$ cat src/rtl/serial_arith.sv
// Bit-serial 8-bit add/subtract unit feeding the OV register.
// Sum and difference ripple LSB first in parallel, one bit per clock.
module serial_arith (
    input  logic       CLK,
    input  logic       CPU_Reset,
    input  logic       ALU_EN,
    input  logic [3:0] ALU_OPCode,
    input  logic [7:0] ALU_A,
    input  logic [7:0] ALU_B,
    input  logic       OVREG_OV,
    output logic [8:0] OVREG_Adder,
    output logic [8:0] OVREG_Subtractor,
    output logic [7:0] ALU_Result,
    output logic [3:0] OVREG_OV_OPCode,
    output logic       OV_EN,
    output logic       ALU_Busy,
    output logic       ALU_Done
);

    typedef enum logic [1:0] {
        IDLE  = 2'd0,
        SHIFT = 2'd1,
        DONE  = 2'd2
    } state_t;

    state_t     state_q;
    state_t     state_d;
    logic [2:0] cnt_q;
    logic [7:0] a_q;
    logic [7:0] b_q;
    logic [7:0] sum_q;
    logic [7:0] dif_q;
    logic       c_q;
    logic       w_q;
    logic       op0_q;

    logic       op_ok;
    logic       start;
    logic       last;
    logic       a_bit;
    logic       b_bit;
    logic       ab_x;
    logic       s_bit;
    logic       d_bit;
    logic       c_nxt;
    logic       w_nxt;
    logic [7:0] sum_fin;
    logic [7:0] dif_fin;

    // Valid opcodes are exactly 4'b10xx; bit 1 selects carry-in, bit 0 add vs sub.
    assign op_ok = (ALU_OPCode[3:2] == 2'b10);
    assign start = ALU_EN & op_ok;
    assign last  = (cnt_q == 3'd7);

    // One full-adder and one full-subtractor slice on the current LSBs.
    assign a_bit = a_q[0];
    assign b_bit = b_q[0];
    assign ab_x  = a_bit ^ b_bit;
    assign s_bit = ab_x ^ c_q;
    assign c_nxt = (a_bit & b_bit) | (ab_x & c_q);
    assign d_bit = ab_x ^ w_q;
    assign w_nxt = (~a_bit & b_bit) | (~ab_x & w_q);

    // Final byte images including the bit produced on the last shift.
    assign sum_fin = {s_bit, sum_q[7:1]};
    assign dif_fin = {d_bit, dif_q[7:1]};

    // State register.
    always_ff @(posedge CLK) begin
        if (CPU_Reset) begin
            state_q <= IDLE;
        end else begin
            state_q <= state_d;
        end
    end

    // Next-state logic.
    always_comb begin
        state_d = state_q;
        case (state_q)
            IDLE: begin
                if (start) begin
                    state_d = SHIFT;
                end
            end
            SHIFT: begin
                if (last) begin
                    state_d = DONE;
                end
            end
            DONE: begin
                state_d = IDLE;
            end
            default: begin
                state_d = IDLE;
            end
        endcase
    end

    // Status outputs decoded from the current state.
    always_comb begin
        ALU_Busy = 1'b0;
        ALU_Done = 1'b0;
        OV_EN    = 1'b0;
        case (state_q)
            SHIFT: begin
                ALU_Busy = 1'b1;
            end
            DONE: begin
                ALU_Busy = 1'b1;
                ALU_Done = 1'b1;
                OV_EN    = 1'b1;
            end
            default: begin
                ALU_Busy = 1'b0;
            end
        endcase
    end

    // Operand capture, serial datapath and result registers.
    // Results load on the final shift edge so they are visible in DONE.
    always_ff @(posedge CLK) begin
        if (CPU_Reset) begin
            cnt_q            <= 3'd0;
            a_q              <= 8'd0;
            b_q              <= 8'd0;
            sum_q            <= 8'd0;
            dif_q            <= 8'd0;
            c_q              <= 1'b0;
            w_q              <= 1'b0;
            op0_q            <= 1'b0;
            OVREG_Adder      <= 9'd0;
            OVREG_Subtractor <= 9'd0;
            ALU_Result       <= 8'd0;
            OVREG_OV_OPCode  <= 4'd0;
        end else begin
            case (state_q)
                IDLE: begin
                    if (start) begin
                        a_q   <= ALU_A;
                        b_q   <= ALU_B;
                        op0_q <= ALU_OPCode[0];
                        c_q   <= ALU_OPCode[1] & OVREG_OV;
                        w_q   <= ALU_OPCode[1] & OVREG_OV;
                        cnt_q <= 3'd0;
                    end
                end
                SHIFT: begin
                    a_q   <= {1'b0, a_q[7:1]};
                    b_q   <= {1'b0, b_q[7:1]};
                    sum_q <= sum_fin;
                    dif_q <= dif_fin;
                    c_q   <= c_nxt;
                    w_q   <= w_nxt;
                    cnt_q <= cnt_q + 3'd1;
                    if (last) begin
                        OVREG_Adder      <= {c_nxt, sum_fin};
                        OVREG_Subtractor <= {w_nxt, dif_fin};
                        ALU_Result       <= op0_q ? sum_fin : dif_fin;
                        OVREG_OV_OPCode  <= {3'b100, op0_q};
                    end
                end
                default: begin
                    cnt_q <= 3'd0;
                end
            endcase
        end
    end

endmodule

$ cat config.mk
export PLATFORM = ihp-sg13g2
export DESIGN_NAME = serial_arith
export DESIGN_NICKNAME = d
export VERILOG_FILES = /design/src/rtl/serial_arith.sv
export SDC_FILE = /design/constraint.sdc
export NUM_CORES = 1
export LEC_CHECK = 0
export BUFFER_PORTS_ARGS = -buffer_cell sg13g2_buf_1
export CAP_MARGIN = 30
export CORE_ASPECT_RATIO = 0.8
export CORE_MARGIN = 22
export CORE_UTILIZATION = 39
export CTS_CLUSTER_SIZE = 4
export DETAILED_ROUTE_END_ITERATION = 10
export PLACE_DENSITY = 0.68
export SYNTH_ARGS = -nofsm -noshare
export SYNTH_HDL_FRONTEND = slang
export SYNTH_SLANG_ARGS = --single-unit
$ cat constraint.sdc
create_clock -name CLK -period 3 [get_ports CLK]
set_input_delay 0.3 -clock CLK [delete_from_list [all_inputs] [get_ports CLK]]
set_output_delay 0.3 -clock CLK [all_outputs]
set_load 0.02 [all_outputs]
$ cat ihp-sg13g2_excerpts/config.mk
# From ihp-sg13g2/config.mk (excerpt)
# The design's config.mk overrides what is set with ?=.
export DONT_USE_CELLS += \
sg13g2_lgcp_1 \
sg13g2_sighold \
sg13g2_slgcp_1 \
sg13g2_dfrbp_2
export MIN_ROUTING_LAYER    ?= Metal2
export MAX_ROUTING_LAYER    ?= Metal5
$ cat ihp-sg13g2_excerpts/tech.lef
# From ihp-sg13g2/lef/sg13g2_tech.lef (excerpt)
LAYER Metal1
  TYPE ROUTING ;
  DIRECTION HORIZONTAL ;
  PITCH 0.42 ;
  WIDTH 0.16 ;
END Metal1
LAYER Metal2
  TYPE ROUTING ;
  DIRECTION VERTICAL ;
  PITCH 0.48 ;
  WIDTH 0.20 ;
END Metal2
LAYER Metal3
  TYPE ROUTING ;
  DIRECTION HORIZONTAL ;
  PITCH 0.42 ;
  WIDTH 0.20 ;
END Metal3
LAYER Metal4
  TYPE ROUTING ;
  DIRECTION VERTICAL ;
  PITCH 0.48 ;
  WIDTH 0.20 ;
END Metal4
LAYER Metal5
  TYPE ROUTING ;
  DIRECTION HORIZONTAL ;
  PITCH 0.42 ;
  WIDTH 0.20 ;
END Metal5
# From ihp-sg13g2/lef/sg13g2_stdcell.lef (excerpt)
SITE CoreSite
  CLASS CORE ;
  SIZE 0.48 BY 3.78 ;
END CoreSite
$ cat ihp-sg13g2_excerpts/setRC.tcl
# From ihp-sg13g2/setRC.tcl (excerpt)
# kohm/um and pF/um, for estimates until the routed wires are extracted.
set_layer_rc -layer Metal2 -resistance 2.53519E-03 -capacitance 1.69121E-04
set_layer_rc -layer Metal3 -resistance 1.54329E-03 -capacitance 1.82832E-04
set_layer_rc -layer Metal4 -resistance 6.31424E-04 -capacitance 1.66454E-04
set_layer_rc -layer Metal5 -resistance 6.84051E-04 -capacitance 8.57431E-05
set_wire_rc -signal -resistance 2.07259E-03 -capacitance 1.73072E-04
set_wire_rc -clock -resistance 2.48603E-03 -capacitance 1.44812E-04
$ cat ihp-sg13g2_excerpts/cells.lib
/* An excerpt, not the whole library; the values are those that the flow read. It holds, for a
   selection of cell families, the type with the most total area after synthesis (run 1). Some cells
   of the worst setup path after synthesis (run 1) are included. Delay tables are given for some
   arcs of that path, cut to the rows and columns near its slews and loads. The other tables are
   samples, cut to their first index points. Everything else is left out. */
/* ihp-sg13g2/lib/sg13g2_stdcell_typ_1p20V_25C.lib */
library (sg13g2_stdcell_typ_1p20V_25C) {
  delay_model : table_lookup;
  capacitive_load_unit (1,pf);
  leakage_power_unit : "1pW";
  time_unit : "1ns";
  voltage_unit : "1V";
  nom_temperature : 25;
  nom_voltage : 1.2;
  operating_conditions (sg13g2_stdcell_typ_1p20V_25C) {
    process : 1;
    temperature : 25;
    voltage : 1.2;
  }
  power_lut_template (POWER_7x7ds1) {
    variable_1 : input_transition_time;
    variable_2 : total_output_net_capacitance;
  }
  lu_table_template (TIMING_DELAY_7x7ds1) {
    variable_1 : input_net_transition;
    variable_2 : total_output_net_capacitance;
  }
  power_lut_template (passive_POWER_7x1ds1) {
    variable_1 : input_transition_time;
  }
  cell (sg13g2_a21oi_1) {
    area : 9.072;
    cell_leakage_power : 114.477;
    pin (Y) {
      direction : "output";
      function : "!((A1*A2)+B1)";
      max_capacitance : 0.3;
    }
    pin (A1) {
      direction : "input";
      capacitance : 0.00301392;
    }
    pin (A2) {
      direction : "input";
      capacitance : 0.00304949;
    }
    pin (B1) {
      direction : "input";
      capacitance : 0.00287829;
    }
  }
  cell (sg13g2_buf_2) {
    area : 9.072;
    pin (X) {
      direction : "output";
      function : "A";
      max_capacitance : 0.6;
      timing () {
        related_pin : "A";
        timing_sense : positive_unate;
        timing_type : combinational;
        cell_rise (TIMING_DELAY_7x7ds1) {
          index_1 ("0.0186, 0.0966, 0.174");
          index_2 ("0.001, 0.0468");
          values ( \
            "0.0560683, 0.126202", \
            "0.0935084, 0.164723", \
            "0.117733, 0.190429" \
          );
        }
      }
    }
    pin (A) {
      direction : "input";
      capacitance : 0.00261926;
    }
  }
  cell (sg13g2_buf_4) {
    area : 14.5152;
    pin (X) {
      direction : "output";
      function : "A";
      max_capacitance : 1.2;
      timing () {
        related_pin : "A";
        timing_sense : positive_unate;
        timing_type : combinational;
        cell_rise (TIMING_DELAY_7x7ds1) {
          index_1 ("0.0186, 0.0966");
          index_2 ("0.001, 0.0936");
          values ( \
            "0.0708627, 0.146472", \
            "0.112562, 0.189354" \
          );
        }
      }
    }
    pin (A) {
      direction : "input";
      capacitance : 0.00370215;
    }
  }
  cell (sg13g2_dfrbpq_1) {
    area : 48.9888;
    cell_leakage_power : 510.516;
    pin (Q) {
      direction : "output";
      function : "IQ";
      max_capacitance : 0.3;
      timing () {
        related_pin : "CLK";
        timing_sense : non_unate;
        timing_type : rising_edge;
        cell_rise (TIMING_DELAY_7x7ds1) {
          index_1 ("0.0186, 0.0966");
          index_2 ("0.001, 0.0234, 0.039, 0.0648");
          values ( \
            "0.156312, 0.221556, 0.264872, 0.336742", \
            "0.193883, 0.259702, 0.303134, 0.374646" \
          );
        }
      }
    }
    pin (CLK) {
      direction : "input";
      capacitance : 0.00276968;
      internal_power () {
        rise_power (passive_POWER_7x1ds1) {
          index_1 ("0.0186, 0.0966");
          values ( \
            "0.0110468, 0.0106605" \
          );
        }
      }
    }
    pin (D) {
      direction : "input";
      capacitance : 0.00141962;
    }
    pin (RESET_B) {
      direction : "input";
      capacitance : 0.00508666;
    }
    ff (IQ,IQN) {
      clear : "RESET_B'";
      clocked_on : "CLK";
      next_state : "D";
    }
  }
  cell (sg13g2_mux2_1) {
    area : 18.144;
    cell_leakage_power : 246.339;
    pin (X) {
      direction : "output";
      function : "(!S*A0)+(S*A1)";
      max_capacitance : 0.3;
    }
    pin (A0) {
      direction : "input";
      capacitance : 0.00278055;
    }
    pin (A1) {
      direction : "input";
      capacitance : 0.00288461;
    }
    pin (S) {
      direction : "input";
      capacitance : 0.00505031;
    }
  }
  cell (sg13g2_nand2_1) {
    area : 7.2576;
    cell_leakage_power : 81.2456;
    pin (Y) {
      direction : "output";
      function : "!(A*B)";
      max_capacitance : 0.3;
      internal_power () {
        related_pin : "B";
        rise_power (POWER_7x7ds1) {
          index_1 ("0.0186, 0.0966");
          index_2 ("0.001, 0.0234");
          values ( \
            "0.00191815, 0.00206323", \
            "0.00176814, 0.00192937" \
          );
        }
      }
    }
    pin (A) {
      direction : "input";
      capacitance : 0.00288593;
    }
    pin (B) {
      direction : "input";
      capacitance : 0.00297812;
    }
  }
  cell (sg13g2_nand2b_1) {
    area : 9.072;
    pin (Y) {
      direction : "output";
      function : "!(!A_N*B)";
      max_capacitance : 0.3;
      timing () {
        related_pin : "A_N";
        timing_sense : positive_unate;
        timing_type : combinational;
        cell_rise (TIMING_DELAY_7x7ds1) {
          index_1 ("0.0966, 0.174");
          index_2 ("0.001, 0.0234");
          values ( \
            "0.0854411, 0.151485", \
            "0.106475, 0.173123" \
          );
        }
      }
      timing () {
        related_pin : "B";
        timing_sense : negative_unate;
        timing_type : combinational;
        cell_fall (TIMING_DELAY_7x7ds1) {
          index_1 ("0.0186, 0.0966");
          index_2 ("0.001, 0.0234");
          values ( \
            "0.0378554, 0.132506", \
            "0.0611691, 0.167966" \
          );
        }
      }
    }
    pin (A_N) {
      direction : "input";
      capacitance : 0.00224218;
    }
    pin (B) {
      direction : "input";
      capacitance : 0.00302537;
    }
  }
  cell (sg13g2_nor2_1) {
    area : 7.2576;
    cell_leakage_power : 82.9235;
    pin (Y) {
      direction : "output";
      function : "!(A+B)";
      max_capacitance : 0.3;
    }
    pin (A) {
      direction : "input";
      capacitance : 0.00304068;
    }
    pin (B) {
      direction : "input";
      capacitance : 0.00291906;
    }
  }
}
# After elaboration in Yosys (flattened, before gate mapping)
# Index checks and enable logic that the tools add are counted.
[totals] ff_bits=68 inputBits=24 out_inout_bits=33 wordCells=55
[classes] addsub=1 n_eq_ne=6 muxes=15 bitwise_logic=13 reduce_logical=7
[ops] operator="8-bit case mux with 2 select lines" count=2
[ops] operator="8-bit 2-to-1 mux" count=3
[ops] operator="2-bit AND reduction" count=4
[ops] operator="1-bit bitwise AND" count=6
[ops] operator="3-bit case mux with 2 select lines" count=1
[ops] operator="2-bit equality test (second input constant)" count=2
[ops] operator="2-bit 2-to-1 mux" count=2
[ops] operator="2-bit inequality test (second input constant)" count=2
[ops] operator="1-bit case mux with 2 select lines" count=2
[ops] operator="2-bit case mux with 2 select lines" count=1
[ops] operator="3-bit by 1-bit adder with 3-bit output (second input constant)" count=1
[ops] operator="3-bit equality test (second input constant)" count=1
[ops] operator="1-bit 2-to-1 mux" count=3
[ops] operator="3-bit 2-to-1 mux" count=1
[ops] operator="1-bit XOR" count=3
[ops] operator="2-bit by 1-bit equality test with 1-bit output (second input constant)" count=1
[ops] operator="2-bit logical NOT" count=1
[ops] operator="1-bit NOT" count=2
[ops] operator="1-bit OR" count=2
[ops] operator="2-bit nonzero test" count=1
[ops] operator="2-bit OR reduction" count=1

# Logic depth before layout (Yosys ltp)
# Gate-level depths: netlist (run 1).
[logic_depth] ltp_word=5 mapped_depth=7 depth_no_buf=4

# Least setup slack after synthesis (run 1)
# Ideal clock, no wire load.
[synth_path] kind="register to output" from="register state_q[1]" to="output ALU_Busy" arrival_time_ns=0.822 required_time_ns=2.700 path_slack_ns=1.878 stages_incl_launch_ff=6 path_buffers=3 cell_sequence="dfrbpq_1 nand2b_1 buf_4 buf_2 buf_2 nand2b_1"
[synth_between] elab_chain_cells=3 elab_cells_between_ends=4 classes_between="eq/ne (2); mux (1); reduce/logical (1)"
[synth_rtl] item="start, declared" line_no="26" rtl="state_t state_q;"
[synth_rtl] item="start signal, assigned" line_no="73" rtl="state_q <= state_d;"
[synth_rtl] item="2-bit by 1-bit equality test with 1-bit output or 2-bit equality test (tied branches)" line_no="105" rtl="case (state_q)"
[synth_rtl] item="2-bit OR reduction (no line) (*)"
[synth_rtl] item="1-bit 2-to-1 mux (*)" line_no="105"
[synth_rtl] item="end, declared" line_no="16" rtl="output logic ALU_Busy,"
# Mark *: on every way between the ends. The rest lies on a longest branch, timed or not.

# Final worst setup path (run 1)
# Ends and elaborated chain as after synthesis.

# The excerpt's cells in the synthesized netlist (run 1)
[synth_cells_by_type] lib_cell="dfrbpq_1" count=66 area_um2=3233.3
[synth_cells_by_type] lib_cell="nand2_1" count=67 area_um2=486.3
[synth_cells_by_type] lib_cell="mux2_1" count=22 area_um2=399.2
[synth_cells_by_type] lib_cell="nor2_1" count=50 area_um2=362.9
[synth_cells_by_type] lib_cell="a21oi_1" count=39 area_um2=353.8
[synth_cells_by_type] lib_cell="buf_2" count=7 area_um2=63.5
[synth_cells_by_type] lib_cell="buf_4" count=3 area_um2=43.5
[synth_cells_by_type] lib_cell="nand2b_1" count=3 area_um2=27.2
[synth_cells_by_type] lib_cell="other types (21)" count=76 area_um2=772.8
[synth_cells_by_type] lib_cell="total" count=333 area_um2=5742.5

# Worst setup path after synthesis (run 1), arc by arc
# Ideal clock, no wire load.
[synth_launch] kind="register to output" launch_clk_at_ns=0.0000
[synth_arcs] lib_cell="dfrbpq_1" pins="CLK->Q" edge_in_out="rise->rise" input_slew_ns=0.0000 load_pF=0.0275 arc_delay_ns=0.2239
[synth_arcs] lib_cell="nand2b_1" pins="A_N->Y" edge_in_out="rise->rise" input_slew_ns=0.1196 load_pF=0.0039 arc_delay_ns=0.1001
[synth_arcs] lib_cell="buf_4" pins="A->X" edge_in_out="rise->rise" input_slew_ns=0.0386 load_pF=0.0331 arc_delay_ns=0.1079
[synth_arcs] lib_cell="buf_2" pins="A->X" edge_in_out="rise->rise" input_slew_ns=0.0502 load_pF=0.0314 arc_delay_ns=0.1181
[synth_arcs] lib_cell="buf_2" pins="A->X" edge_in_out="rise->rise" input_slew_ns=0.0747 load_pF=0.0310 arc_delay_ns=0.1295
[synth_arcs] lib_cell="nand2b_1" pins="B->Y" edge_in_out="rise->fall" input_slew_ns=0.0744 load_pF=0.0200 arc_delay_ns=0.1422
[synth_capture] arrival_time_ns=0.8216 required_time_ns=2.7000 path_slack_ns=1.8784

==> flow_metrics.tcl, run 1 <==
set metrics [dict create \
    p_per_area_nw_per_um2 284 \
    tightestPinTransition_ns 0.240 \
    violations "max-fanout violations" \
    path_cells "nand2b_1 -> buf_1 -> nand2b_1 -> buf_1" \
    critPathTopFamily "buffers and inverters" \
    hold_path_class "in -> reg" \
    drc 0 \
    drive_above_1_share 0.0431 \
    gp_congestion 0.503 \
    clkPwrFrac 0.337 \
    layout.nets 499 \
    period_share 0.471 \
    cts.reportedPaths.clkPinSlew_ns 0.03 \
    ys_seq_area_frac 0.563 \
    cellLeakagePower_uw 0.486 \
    required_ns 2.70 \
    hold_start "ALU_B[7]" \
    end_kind "output port" \
    status "finished, violations left" \
    p_sw_uw 323 \
    comb_power_share 0.047 \
    arrival_ns 1.11 \
    fillerInstances 836 \
    syn_avg_cell_area_um2 17.2 \
    initial_core_util 0.401 \
    grt_pass1_vias 2762 \
    drv_fanout 1 \
    slew_headroom 0.904 \
    cts_max_path_buffers 2 \
    syn2layout_area_growth_pct 22.1 \
    cp_num_buf_inv 2 \
    max_stage_delay_ns 0.26 \
    p_sw_frac 0.162 \
    seqPwrFrac 0.616 \
    utilization 0.490 \
    first_pass_iters 4 \
    worst_path_max_delay_cell "dfrbpq_1" \
    irDropWorstVdd_v 0.00371 \
    ys.flop_type "dfrbpq_1" \
    finalWirelength_um 10300 \
    worstPathMaxFanout 7 \
    cts_hold_buf 0 \
    port_buffers 54 \
    via_count 2504 \
    die_w_um 180 \
    core-area_um2 14300 \
    grt_pass1_wl_um 16900 \
    fin_crit_ns 1.41 \
    max_freq_ghz 0.708 \
    cp-start-kind "register" \
    reg2reg_from "state_q[1]" \
    ys_ff_latch 66 \
    multi_input_area_um2 2200 \
    die_area_um2 27400 \
    antenna_cells 0 \
    htree_levels 4 \
    grt.total_usage 0.0544 \
    cts_setup_buffers 0 \
    io_pins 57 \
    finalSetupViolCount 0 \
    max_cap_viol_count 0 \
    finalSetupTns_ns 0 \
    grt_max_degree 17 \
    hold_viol 0 \
    vias_per_cell 5.14 \
    slew_violations 0 \
    die_h_um 153 \
    place_hpwl_um 8060 \
    clock_latency_ns 0.33 \
    final_common_cell "buf_1" \
    cts_root_buffer "buf_4" \
    rrSetupSlack_ns 1.64 \
    cts_tree "built" \
    synthCells 333 \
    worst_clock_skew_ns 0.00278 \
    p_int_uw 1670 \
    seq_area_um2 3230 \
    tap_cells 0 \
    drt_iter0_markers 124 \
    cts.sinks 66 \
    antenna_found_initial 0 \
    synth_cell_types 29 \
    criticalPathCategory "reg -> out" \
    syn_area_um2 5740 \
    wl_per_cell_um 21.2 \
    layout_common_cells "buf_1, nand2_1, dfrbpq_1, tiehi, nor2_1" \
    cts_resized 0 \
    crit_start "state_q[1]" \
    hold-worst-slack_ns 0.162 \
    cts_made_buffers 17 \
    gr-total-overflow 0 \
    rsz0062_at_grt "false" \
    yosys_warnings 1 \
    rows 28 \
    ant_nets 0 \
]
==> sequential cells by signal, indices dropped and copies added (netlist names) <==
name and count:
state_q 2, dif_q 7, op0_q 1, sum_q 7
cnt_q 3, OVREG_Subtractor 9, w_q 1, b_q 8
OVREG_Adder 9, OVREG_OV_OPCode 2, a_q 8, c_q 1
ALU_Result 8
==> cell type report <==
class / instances / share of cell area
clock buffer: 17 / 0.0559
timing repair buffer: 82 / 0.0848
sequential: 66 / 0.461
tie: 68 / 0.0704
clock inverter: 14 / 0.0109
inverter: 5 / 0.00388
multi-input combinational: 235 / 0.313
==> power groups by stage <==
stage	clock [uW]	combinational, uW	sequential (uW)
floorplan	0	77.1	1240
global placement	0	91.0	1240
detailed placement	0	92.0	1240
CTS	688	92.4	1230
global route	722	107	1230
finish	672	93.7	1230
==> per-stage QoR <==
stage | std cells | setup slack [ns] | instance area, um^2 | power (uW)
floorplan | 399 | 1.88 | 6220 | 1310
global placement | 456 | 1.66 | 6550 | 1330
detailed placement | 456 | 1.63 | 6550 | 1330
CTS | 487 | 1.54 | 7010 | 2010
global route | 487 | 1.47 | 7010 | 2060
finish | 487 | 1.59 | 7010 | 1990
==> logic make-up (layout without fill, tap and decap cells) <==
kind of cell / after synthesis / in the layout / synth area share
multiplexers: 22 / 22 / 0.0695
buffers and inverters: 30 / 118 / 0.0518
XOR/XNOR: 5 / 5 / 0.0126
flip-flops: 66 / 66 / 0.563
other: 2 / 68 / 0.00253
AND/OR/NAND/NOR: 156 / 156 / 0.213
AO/OA/AOI/OAI: 52 / 52 / 0.0878
==> tightest hold or removal path, delay by kind of cell <==
family | cells | cell delay [ns]
compound gates | 1 | 0.07
simple gates | 1 | 0.03
buf+inv | 1 | 0.05
==> synthesized netlist by cell type (all sizes together) (3+ instances only) <==
cell type | instances | area (um^2)
nand2 | 67 | 486
dfrbpq | 66 | 3230
nor2 | 52 | 385
a21oi | 40 | 368
buf | 25 | 270
mux2 | 22 | 399
nor3 | 22 | 207
inv | 5 | 27.2
o21ai | 4 | 36.3
xnor2 | 4 | 58.1
a21o | 3 | 38.1
a22oi | 3 | 32.5
nand2b | 3 | 27.2
nor2b | 3 | 27.2
or2 | 3 | 27.2
==> routing by layer <==
metal	wire (um)	global-route usage	up-vias
Metal5	0	0	-
Metal4	116	0	0
Metal3	4880	0.0942	23
Metal2	5310	0.126	1104
Metal1	-	-	1377
==> worst paths after layout <==
path | endpoint | cells after the start
hold reg to reg | OVREG_Adder[6] | 2
setup reg to reg | c_q | 6
setup / recovery | ALU_Busy | 4
hold / removal | b_q[7] | 3
Note: power is estimated with default switching activity, not from simulation.
==> inputs of run 2 (changes only) <==
==> constraint.sdc (replaced) <==
create_clock -name CLK -period 1.3 [get_ports CLK]
set_input_delay 0.13 -clock CLK [delete_from_list [all_inputs] [get_ports CLK]]
set_output_delay 0.13 -clock CLK [all_outputs]
set_load 0.02 [all_outputs]
==> flow_metrics.tcl, run 2 (synthesized netlist as in run 1, its figures left out) <==
set metrics [dict create \
    cts_root_buffer "buf_4" \
    grt_max_degree 17 \
    die_h_um 153 \
    critical_path_depth 5 \
    worst_clock_skew_ns 0.00282 \
    irDropWorstVdd_v 0.0118 \
    hold_start "ALU_OPCode[0]" \
    worstPathMaxFanout 7 \
    tap_cells 0 \
    layout.nets 513 \
    layout_common_cells "buf_1, nand2_1, dfrbpq_1, tiehi, nor2_1" \
    initial_core_util 0.401 \
    tightestPinTransition_ns 0.252 \
    htree_levels 4 \
    hold_viol 0 \
    grt.total_usage 0.0560 \
    end_kind "output port" \
    drv_fanout 1 \
    place_hpwl_um 8440 \
    antenna_cells 0 \
    max_freq_ghz 0.827 \
    fin_area_um2 7170 \
    drc 0 \
    gp_congestion 0.501 \
    critPathTopFamily "buffers and inverters" \
    finalWirelength_um 10800 \
    cts.reportedPaths.clkPinSlew_ns 0.03 \
    clock_latency_ns 0.34 \
    violations "max-fanout violations" \
    criticalPathCategory "reg -> out" \
    cp_num_buf_inv 3 \
    max_cap_viol_count 0 \
    slew_violations 0 \
    io_pins 57 \
    cp-start-kind "register" \
    syn2layout_area_growth_pct 24.9 \
    reg2regPathDepth 7 \
    cts.sinks 66 \
    slew_headroom 0.899 \
    cts_tree "built" \
    vias_per_cell 5.23 \
    rsz0062_at_grt "false" \
    required_ns 1.17 \
    p_per_area_nw_per_um2 644 \
    period_share 0.930 \
    finalSetupTns_ns 0 \
    drive_above_1_share 0.0579 \
    worst_path_max_delay_cell "dfrbpq_1" \
    crit_path_end "ALU_Busy" \
    gr-total-overflow 0 \
    reg2reg_from "state_q[0]" \
    core-area_um2 14300 \
    port_buffers 54 \
    timing.rr.end "OVREG_Adder[0]" \
    arrival_ns 1.08 \
    cellLeakagePower_uw 0.474 \
    die_area_um2 27400 \
    path_cells "nand2b_1 -> buf_2 -> buf_1 -> nand2b_1 -> buf_2" \
    grt_pass1_wl_um 17300 \
    reg.largest.list "OVREG_Adder (9), OVREG_Subtractor (9)" \
    first_pass_iters 4 \
    wl_per_cell_um 21.6 \
    finalSetupViolCount 0 \
    rows 28 \
    cts_max_path_buffers 2 \
    fin_crit_ns 1.21 \
    drt_iter0_markers 143 \
    placed_area_um2 6650 \
    die_w_um 180 \
    rrSetupSlack_ns 0.18 \
    hold_path_class "in -> reg" \
    crit_start "state_q[0]" \
    via_count 2619 \
    ant_nets 0 \
    grt_pass1_vias 2779 \
    max_stage_delay_ns 0.22 \
    status "finished, violations left" \
    cts_made_buffers 17 \
    final_common_cell "buf_1" \
    antenna_found_initial 0 \
]
[run 2: per-stage QoR]
step | cells | hold slack [ns] | utilization | worst slack (ns) | power [uW]
2_1_floorplan | 399 | 0.258 | - | 0.339 | 3030
3_3_place_gp | 466 | 0.286 | 0.464 | 0.209 | 3070
3_5_place_dp | 466 | 0.289 | 0.464 | 0.176 | 3080
4_1_cts | 501 | 0.0436 | 0.501 | 0.0610 | 4650
5_1_grt | 501 | 0.0345 | 0.501 | 0.000853 | 4770
6_report | 501 | 0.0560 | 0.501 | 0.0912 | 4620
[run 2: routing by layer]
layer	GRT usage	wire, um
Metal5	0	0
Metal4	0	149
Metal3	0.0924	4990
Metal2	0.136	5670
[run 2: tightest hold or removal path: cells and delay by family]
| kind | cells | cell delay (ns) |
|---|---|---|
| buffers and inverters | 1 | 0.05 |
| multiplexers | 1 | 0.10 |
| AND/OR/NAND/NOR | 1 | 0.07 |
[run 2: timing repair]
action,in CTS,in global routing
setup buffers,1,0
resized for setup,0,1
hold endpoints to repair,3,0
hold buffers,3,0
endpoints found under the setup margin,1,1
cloned,0,0
[run 2: layout make-up]
class	count	area, um^2
fillers	854	7150
tie cells	68	494
repair buffers	96	755
multi-input cells	235	2200
flip-flops and latches	66	3230
clock buffers	17	392
inverters	5	27.2
clock inverters	14	76.2
[run 2: worst min path at each step]
stage,endpoint,slack (ns),cells after the start
finish,op0_q,0.06,3
detailed placement,OVREG_Subtractor[8],0.29,2
CTS,op0_q,0.04,3
floorplan,a_q[7],0.26,2
global placement,OVREG_Adder[4],0.29,2
global route,op0_q,0.03,3
[run 2: power by group]
part / internal (uW) / switching (uW) / total [uW]
registers: 2810 / 24.3 / 2830
logic: 97.5 / 133 / 230
clock network: 959 / 600 / 1560
total: 3870 / 756 / 4620
